[config.mk]
export PLATFORM = ihp-sg13g2
export DESIGN_NAME = vector_load_unit_flat
export DESIGN_NICKNAME = d
export VERILOG_FILES = /design/src/rtl/processor_pkg.sv /design/src/rtl/vector_load_unit_if.sv /design/src/rtl/vec_pack_buffer.sv /design/src/rtl/vector_load_unit.sv /design/src/flat_wrapper.sv
export SDC_FILE = /design/constraint.sdc
export NUM_CORES = 2
export LEC_CHECK = 0
export CAP_MARGIN = 20
export CELL_PAD_IN_SITES_DETAIL_PLACEMENT = 0
export CELL_PAD_IN_SITES_GLOBAL_PLACEMENT = 1
export CORE_ASPECT_RATIO = 0.8
export CORE_MARGIN = 20
export CORE_UTILIZATION = 55
export DETAILED_ROUTE_END_ITERATION = 7
export DONT_BUFFER_PORTS = 1
export PLACE_DENSITY = 0.88
export SLEW_MARGIN = 15
export SYNTH_ARGS = -nofsm -noshare
export SYNTH_HDL_FRONTEND = slang
export SYNTH_SLANG_ARGS = --single-unit
[constraint.sdc]
create_clock -name clk -period 1.85 [get_ports clk]
set_input_delay 0.185 -clock clk [delete_from_list [all_inputs] [get_ports clk]]
set_output_delay 0.185 -clock clk [all_outputs]
set_load 0.05 [all_outputs]
[src/rtl/processor_pkg.sv]
// Shared constants and types for moving 32-bit memory words into 512-bit vector registers.
package processor_pkg;

    localparam int WORD_W  = 32;
    localparam int LANES   = 16;
    localparam int VEC_W   = WORD_W * LANES;
    localparam int ADDR_W  = 9;
    localparam int RADDR_W = 2;
    localparam int LANE_W  = $clog2(LANES);

    typedef logic [WORD_W-1:0]  word_t;
    typedef logic [VEC_W-1:0]   vec_t;
    typedef logic [ADDR_W-1:0]  maddr_t;
    typedef logic [RADDR_W-1:0] raddr_t;
    typedef logic [LANE_W-1:0]  lane_t;

    typedef enum logic [1:0] {IDLE, ISSUE, DRAIN, WRITE} vload_state_t;

    // True when a LANES-word burst starting at base runs past the top of memory.
    function automatic logic burst_wraps(maddr_t base);
        return ({1'b0, base} + (ADDR_W+1)'(LANES-1)) > (ADDR_W+1)'((1 << ADDR_W) - 1);
    endfunction

endpackage

[src/rtl/vector_load_unit_if.sv]
// Command, memory-read and register-file-write signals of the vector load unit.
interface vector_load_unit_if;
    import processor_pkg::*;

    logic   start_valid;
    logic   start_ready;
    maddr_t base_addr;
    raddr_t dest_reg;
    logic   mem_read;
    maddr_t mem_addr;
    word_t  mem_rdata;
    logic   reg_write;
    raddr_t reg_waddr;
    vec_t   reg_wdata;
    logic   wrapped;
    logic   busy;

    modport slave (
        input  start_valid, base_addr, dest_reg, mem_rdata,
        output start_ready, mem_read, mem_addr, reg_write, reg_waddr, reg_wdata, wrapped, busy
    );

    modport master (
        output start_valid, base_addr, dest_reg, mem_rdata,
        input  start_ready, mem_read, mem_addr, reg_write, reg_waddr, reg_wdata, wrapped, busy
    );

endinterface

[src/rtl/vec_pack_buffer.sv]
// LANES x WORD_W packing register: one lane written per cycle, whole vector cleared at once.
module vec_pack_buffer
    import processor_pkg::*;
(
    input  logic  clk,
    input  logic  clear_i,
    input  logic  we_i,
    input  lane_t lane_i,
    input  word_t wdata_i,
    output vec_t  vec_o
);

    word_t lanes_q [LANES];

    always_ff @(posedge clk) begin
        for (int k = 0; k < LANES; k++) begin
            if (clear_i) begin
                lanes_q[k] <= '0;
            end else if (we_i && (lane_i == lane_t'(k))) begin
                lanes_q[k] <= wdata_i;
            end
        end
    end

    for (genvar k = 0; k < LANES; k++) begin : g_lane
        assign vec_o[k*WORD_W +: WORD_W] = lanes_q[k];
    end

endmodule

[src/rtl/vector_load_unit.sv]
// Reads LANES consecutive memory words from a base address and writes them as one packed vector register.
module vector_load_unit
    import processor_pkg::*;
(
    input  logic               clk,
    input  logic               reset,
    vector_load_unit_if.slave  bus
);

    vload_state_t state_q, state_d;
    lane_t        issue_cnt_q, issue_cnt_d;
    lane_t        cap_cnt_q, cap_cnt_d;
    logic         cap_vld_q, cap_vld_d;
    raddr_t       dest_q, dest_d;
    logic         wrap_pend_q, wrap_pend_d;
    logic         start_ready_q, start_ready_d;
    logic         busy_q, busy_d;
    logic         mem_read_q, mem_read_d;
    maddr_t       mem_addr_q, mem_addr_d;
    logic         reg_write_q, reg_write_d;
    raddr_t       reg_waddr_q, reg_waddr_d;
    vec_t         reg_wdata_q, reg_wdata_d;
    logic         wrapped_q, wrapped_d;
    logic         accept;
    vec_t         buf_vec;
    vec_t         full_vec;

    assign accept = bus.start_valid && start_ready_q;

    vec_pack_buffer u_buf (
        .clk     (clk),
        .clear_i (accept),
        .we_i    (cap_vld_q),
        .lane_i  (cap_cnt_q),
        .wdata_i (bus.mem_rdata),
        .vec_o   (buf_vec)
    );

    always_comb begin
        state_d       = state_q;
        issue_cnt_d   = issue_cnt_q;
        cap_vld_d     = mem_read_q;
        cap_cnt_d     = cap_vld_q ? cap_cnt_q + 1'b1 : cap_cnt_q;
        dest_d        = dest_q;
        wrap_pend_d   = wrap_pend_q;
        mem_read_d    = 1'b0;
        mem_addr_d    = mem_addr_q;
        reg_write_d   = 1'b0;
        reg_waddr_d   = reg_waddr_q;
        reg_wdata_d   = reg_wdata_q;
        wrapped_d     = 1'b0;
        // The last word arrives in the same cycle the vector is registered, so merge it in here.
        full_vec      = buf_vec;
        full_vec[int'(cap_cnt_q)*WORD_W +: WORD_W] = bus.mem_rdata;

        case (state_q)
            IDLE: begin
                if (accept) begin
                    state_d     = ISSUE;
                    issue_cnt_d = '0;
                    cap_cnt_d   = '0;
                    dest_d      = bus.dest_reg;
                    wrap_pend_d = burst_wraps(bus.base_addr);
                    mem_read_d  = 1'b1;
                    mem_addr_d  = bus.base_addr;
                end
            end
            ISSUE: begin
                if (issue_cnt_q == lane_t'(LANES-1)) begin
                    state_d = DRAIN;
                end else begin
                    mem_read_d  = 1'b1;
                    mem_addr_d  = mem_addr_q + 1'b1;
                    issue_cnt_d = issue_cnt_q + 1'b1;
                end
            end
            DRAIN: begin
                state_d     = WRITE;
                reg_write_d = 1'b1;
                reg_waddr_d = dest_q;
                reg_wdata_d = full_vec;
                wrapped_d   = wrap_pend_q;
            end
            WRITE: begin
                state_d = IDLE;
            end
            default: begin
                state_d = IDLE;
            end
        endcase

        start_ready_d = (state_d == IDLE);
        busy_d        = (state_d != IDLE);
    end

    always_ff @(posedge clk) begin
        if (reset) begin
            state_q       <= IDLE;
            issue_cnt_q   <= '0;
            cap_cnt_q     <= '0;
            cap_vld_q     <= 1'b0;
            dest_q        <= '0;
            wrap_pend_q   <= 1'b0;
            start_ready_q <= 1'b1;
            busy_q        <= 1'b0;
            mem_read_q    <= 1'b0;
            mem_addr_q    <= '0;
            reg_write_q   <= 1'b0;
            reg_waddr_q   <= '0;
            reg_wdata_q   <= '0;
            wrapped_q     <= 1'b0;
        end else begin
            state_q       <= state_d;
            issue_cnt_q   <= issue_cnt_d;
            cap_cnt_q     <= cap_cnt_d;
            cap_vld_q     <= cap_vld_d;
            dest_q        <= dest_d;
            wrap_pend_q   <= wrap_pend_d;
            start_ready_q <= start_ready_d;
            busy_q        <= busy_d;
            mem_read_q    <= mem_read_d;
            mem_addr_q    <= mem_addr_d;
            reg_write_q   <= reg_write_d;
            reg_waddr_q   <= reg_waddr_d;
            reg_wdata_q   <= reg_wdata_d;
            wrapped_q     <= wrapped_d;
        end
    end

    assign bus.start_ready = start_ready_q;
    assign bus.busy        = busy_q;
    assign bus.mem_read    = mem_read_q;
    assign bus.mem_addr    = mem_addr_q;
    assign bus.reg_write   = reg_write_q;
    assign bus.reg_waddr   = reg_waddr_q;
    assign bus.reg_wdata   = reg_wdata_q;
    assign bus.wrapped     = wrapped_q;

endmodule
[src/flat_wrapper.sv]
// flat-port wrapper written by rule: the top's interface ports become plain ports
module vector_load_unit_flat import processor_pkg::*;
  (clk, reset, bus_start_valid, bus_base_addr, bus_dest_reg, bus_mem_rdata, bus_start_ready, bus_mem_read, bus_mem_addr, bus_reg_write, bus_reg_waddr, bus_reg_wdata, bus_wrapped, bus_busy);
  vector_load_unit_if bus_i ();
  input  logic clk;
  input  logic reset;
  input wire logic [$bits(bus_i.start_valid)-1:0] bus_start_valid;
  input wire logic [$bits(bus_i.base_addr)-1:0] bus_base_addr;
  input wire logic [$bits(bus_i.dest_reg)-1:0] bus_dest_reg;
  input wire logic [$bits(bus_i.mem_rdata)-1:0] bus_mem_rdata;
  output wire logic [$bits(bus_i.start_ready)-1:0] bus_start_ready;
  output wire logic [$bits(bus_i.mem_read)-1:0] bus_mem_read;
  output wire logic [$bits(bus_i.mem_addr)-1:0] bus_mem_addr;
  output wire logic [$bits(bus_i.reg_write)-1:0] bus_reg_write;
  output wire logic [$bits(bus_i.reg_waddr)-1:0] bus_reg_waddr;
  output wire logic [$bits(bus_i.reg_wdata)-1:0] bus_reg_wdata;
  output wire logic [$bits(bus_i.wrapped)-1:0] bus_wrapped;
  output wire logic [$bits(bus_i.busy)-1:0] bus_busy;
  assign bus_i.start_valid = bus_start_valid;
  assign bus_i.base_addr = bus_base_addr;
  assign bus_i.dest_reg = bus_dest_reg;
  assign bus_i.mem_rdata = bus_mem_rdata;
  assign bus_start_ready = bus_i.start_ready;
  assign bus_mem_read = bus_i.mem_read;
  assign bus_mem_addr = bus_i.mem_addr;
  assign bus_reg_write = bus_i.reg_write;
  assign bus_reg_waddr = bus_i.reg_waddr;
  assign bus_reg_wdata = bus_i.reg_wdata;
  assign bus_wrapped = bus_i.wrapped;
  assign bus_busy = bus_i.busy;
  vector_load_unit u_core (.clk(clk), .reset(reset), .bus(bus_i));
endmodule
==> flow_summary_export.csv <==
group,metric,value,unit
route,detailedRoute.firstIterationViolations,3475,
critical_path,crit_path_end_kind,"flop",
route,route.metal4.wl,15360,um
route,wl_metal2,123900,um
sta,drv_fanout,4,
power,powerDensity,492.5,nW/um2
global_route,number_of_antenna_violations_at_the_first_check_in_global_routing,23,
synth,synth_flop_cell,"sg13g2_dfrbpq_1",
synth,synth_most_common_cell,"sg13g2_dfrbpq_1",
final_layout,finalNetCount,6869,
final_layout,layout-area-overhead-vs-synth,18.68,%
synth,flip_flop_and_latch_count_after_synthesis,1054,
clocking,clock-root-buffer,"sg13g2_buf_16",
sta,worst_clock_skew,0.01565,ns
synth,synthesis.instances,5292,
die,floorplan.die.height,409.4,um
power,totalPowerFinal,54.83,mW
route,via_per_inst,6.106,
sta,final_max_slew_viol_count,0,
outcome,status,"finished, violations left",
die,initial_core_util,55.47,%
route,drc,0,
placement,number_of_port_buffers,0,
clocking,numCtsBuffers,181,
route,detailedRoute.firstPassIterationCount,5,
global_route,grt.total_usage,16.19,%
die,std_cell_rows,97,
critical_path,setup.worst_path.start_class,"flop",
clocking,tritoncts,"built",
route,final_routed_wirelength,274800,um
synth,synth.area.top_cells,"sg13g2_dfrbpq_1, sg13g2_o21ai_1, sg13g2_mux2_1",
synth,seq_area_frac_synth,55.04,%
synth,synthesis_warning_total,1,
critical_path,cp.required,2.14,ns
clocking,latest_clock_arrival_within_the_worst_skew_pair,0.42,ns
die,pin_count,574,
final_layout,num-fill-cells,7964,
sta,rsz0062_at_grt,"no",
die,nWellTaps,0,
clocking,clock_tree.htree_level_count,5,
placement,place.gp.congestion,0.5322,
critical_path,timing.critical_path.arrival,2.06,ns
route,via_count,42960,
final_layout,share_of_layout_cells_above_drive_strength_1,5.377,%
critical_path,critical_path.max_fanout,8,
global_route,grt_pass1_wl,364000,um
sta,holdWs,-0.03530,ns
sta,setup_viol,0,
die,fp.coreArea,169100,um2
die,floorplan.die.width,501.8,um
route,metal3_wirelength,132900,um
synth,synthesis.area_per_instance,17.73,um2
synth,synth.top_cells.by_count,"sg13g2_dfrbpq_1, sg13g2_o21ai_1, sg13g2_inv_1, sg13g2_nand2_1, sg13g2_a21oi_1",
clocking,cts-root-to-sink-buffers,4,
sta,hold_viol_final,69,
sta,max_slew_margin,70.43,%
synth,netlist.area_leader.share,55.04,%
sta,post-route-min-period,1.777,ns
global_route,grt_start_max_net_pins,126,
clocking,worst_setup_hold_path_clk_slew,0.03,ns
job,cap_violations,0,
global_route,grt_overflow,0,
route,route.antenna.remaining_nets,0,
die,dieArea,205400,um2
placement,place.detailed.hpwl,169800,um
clocking,sink_count_of_the_clock_tree,1054,
synth,synth_cell_type_count,37,
synth,yosysTopAreaCell,"sg13g2_dfrbpq_1",
outcome,violations_in_the_final_reports,"hold timing, fanout limit",
power,cellLeakagePower,4293,nW
sta,max_clock_freq,562.9,MHz
sta,max_slew.worst_pin.slew,0.7414,ns
sta,fin_crit_sh,96.04,%
critical_path,criticalPathCategory,"reg2reg",
synth,syn_area,93820,um2
power,vdd_drop_max,23.97,mV
min_path,hold_class,"in2reg",
global_route,grt_pass1_vias,40590,
route,routedWlPerCell,39.06,um
sta,finalSetupTns,0,ns
## metrics by stage
| step | util (%) | setup WS [ns] | std cells | hold slack (ns) | area [um2] |
|---|---|---|---|---|---|
| after floorplan | - | 0.6709 | 6345 | 0.2545 | 101500 |
| after global placement | 58.43 | 0.1336 | 6411 | 0.2626 | 98820 |
| after detailed placement | 58.43 | 0.1231 | 6411 | 0.2633 | 98820 |
| after CTS | 64.63 | 0.01336 | 6725 | 0.001276 | 109300 |
| after global routing | 65.59 | 0.009262 | 6960 | -0.001353 | 110900 |
| final | 65.83 | 0.07334 | 7036 | -0.03530 | 111300 |
## cell type report
class	count	area (um2)	share of cell area, %
flip-flops and latches	1054	51630	46.37
clock inverters	1	7.258	0.006518
tie cells	1054	7650	6.870
clock buffers	185	8392	7.537
repair buffers	901	8809	7.911
inverters	521	2838	2.549
multi-input cells	3110	30870	27.73
diodes	210	1143	1.027
## power breakdown
| part | switching (mW) | internal (mW) | total (mW) |
|---|---|---|---|
| logic | 1.37 | 0.451 | 1.82 |
| clock network | 7.36 | 14.6 | 21.9 |
| registers | 0.0820 | 31.0 | 31.1 |
| total | 8.82 | 46.0 | 54.8 |
## logic make-up after synthesis
family | after synthesis | synth area share [%]
simple gates | 1459 | 13.35
compound gates | 1299 | 12.76
buf+inv | 1127 | 12.06
flops | 1054 | 55.04
mux | 347 | 6.711
xor+xnor | 5 | 0.07736
other cells | 1 | 0.007736
## state kept, by name (all words and copies together) (netlist names)
register	flops
u_core.dest_q	2
u_core.bus.reg_write	1
u_core.cap_cnt_q	4
u_core.bus.start_ready	1
u_core.issue_cnt_q	4
u_core.bus.busy	1
u_core.u_buf.lanes_q	512
u_core.cap_vld_q	1
u_core.state_q	2
u_core.bus.reg_waddr	2
u_core.bus.reg_wdata	512
u_core.bus.mem_addr	9
u_core.bus.wrapped	1
u_core.bus.mem_read	1
u_core.wrap_pend_q	1
## per-layer routing
| layer | GRT usage [%] | vias up | part of all wire (%) |
|---|---|---|---|
| Metal5 | 0.4222 | - | 0.97 |
| Metal4 | 0.5070 | 185 | 5.6 |
| Metal3 | 28.72 | 1889 | 48 |
| Metal2 | 35.69 | 20270 | 45 |
| Metal1 | - | 20620 | - |
## final timing paths
kind	slack, ns	start	cells past startpoint	endpoint
min reg2reg	0.27	u_core.wrap_pend_q$_SDFFE_PP0P_	1	u_core.bus.wrapped$_SDFF_PP0_
min	-0.04	reset	1	u_core.bus.reg_wdata[157]$_SDFFE_PP0P_
max reg2reg	0.07	u_core.cap_cnt_q[1]$_SDFF_PP0_	10	u_core.bus.reg_wdata[23]$_SDFFE_PP0P_
max	0.07	u_core.cap_cnt_q[1]$_SDFF_PP0_	10	u_core.bus.reg_wdata[23]$_SDFFE_PP0P_
## cell usage in the layout, fill, tap and decap left out, types with 6 or more instances in the layout
| cell | count |
|---|---|
| sg13g2_buf_8 | 39 |
| sg13g2_nor4_1 | 10 |
| sg13g2_mux2_1 | 347 |
| sg13g2_and2_1 | 7 |
| sg13g2_nand2_1 | 508 |
| sg13g2_o21ai_1 | 747 |
| sg13g2_and3_1 | 160 |
| sg13g2_a22oi_1 | 67 |
| sg13g2_tiehi | 1054 |
| sg13g2_buf_2 | 84 |
| sg13g2_dfrbpq_1 | 1054 |
| sg13g2_nand4_1 | 8 |
| sg13g2_nor4_2 | 7 |
| sg13g2_antennanp | 210 |
| sg13g2_nor3_1 | 402 |
| sg13g2_nand2b_1 | 6 |
| sg13g2_buf_16 | 185 |
| sg13g2_buf_4 | 34 |
| sg13g2_a21oi_1 | 469 |
| sg13g2_dlygate4sd3_1 | 136 |
| sg13g2_buf_1 | 608 |
| sg13g2_a21o_1 | 13 |
| sg13g2_nand3_1 | 9 |
| sg13g2_nor2_1 | 312 |
| sg13g2_inv_1 | 520 |
## critical path, cell delays in order, from the launching register on
cell and delay, ns:
sg13g2_dfrbpq_1 0.21, sg13g2_buf_4 0.12, sg13g2_or4_1 0.21, sg13g2_buf_8 0.10
sg13g2_buf_2 0.11, sg13g2_buf_8 0.11, sg13g2_buf_4 0.11, sg13g2_mux2_1 0.14
sg13g2_nor2_1 0.03, sg13g2_nor3_1 0.10, sg13g2_dlygate4sd3_1 0.41
## what timing repair did
| item | in CTS | in global routing |
|---|---|---|
| hold buffers | 128 | 8 |
| hold endpoints to repair | 652 | 11 |
| setup buffers | 0 | 7 |
| resized for setup | 0 | 11 |
| endpoints found under the setup margin | 0 | 35 |
Note: power is estimated with default switching activity, not from simulation.
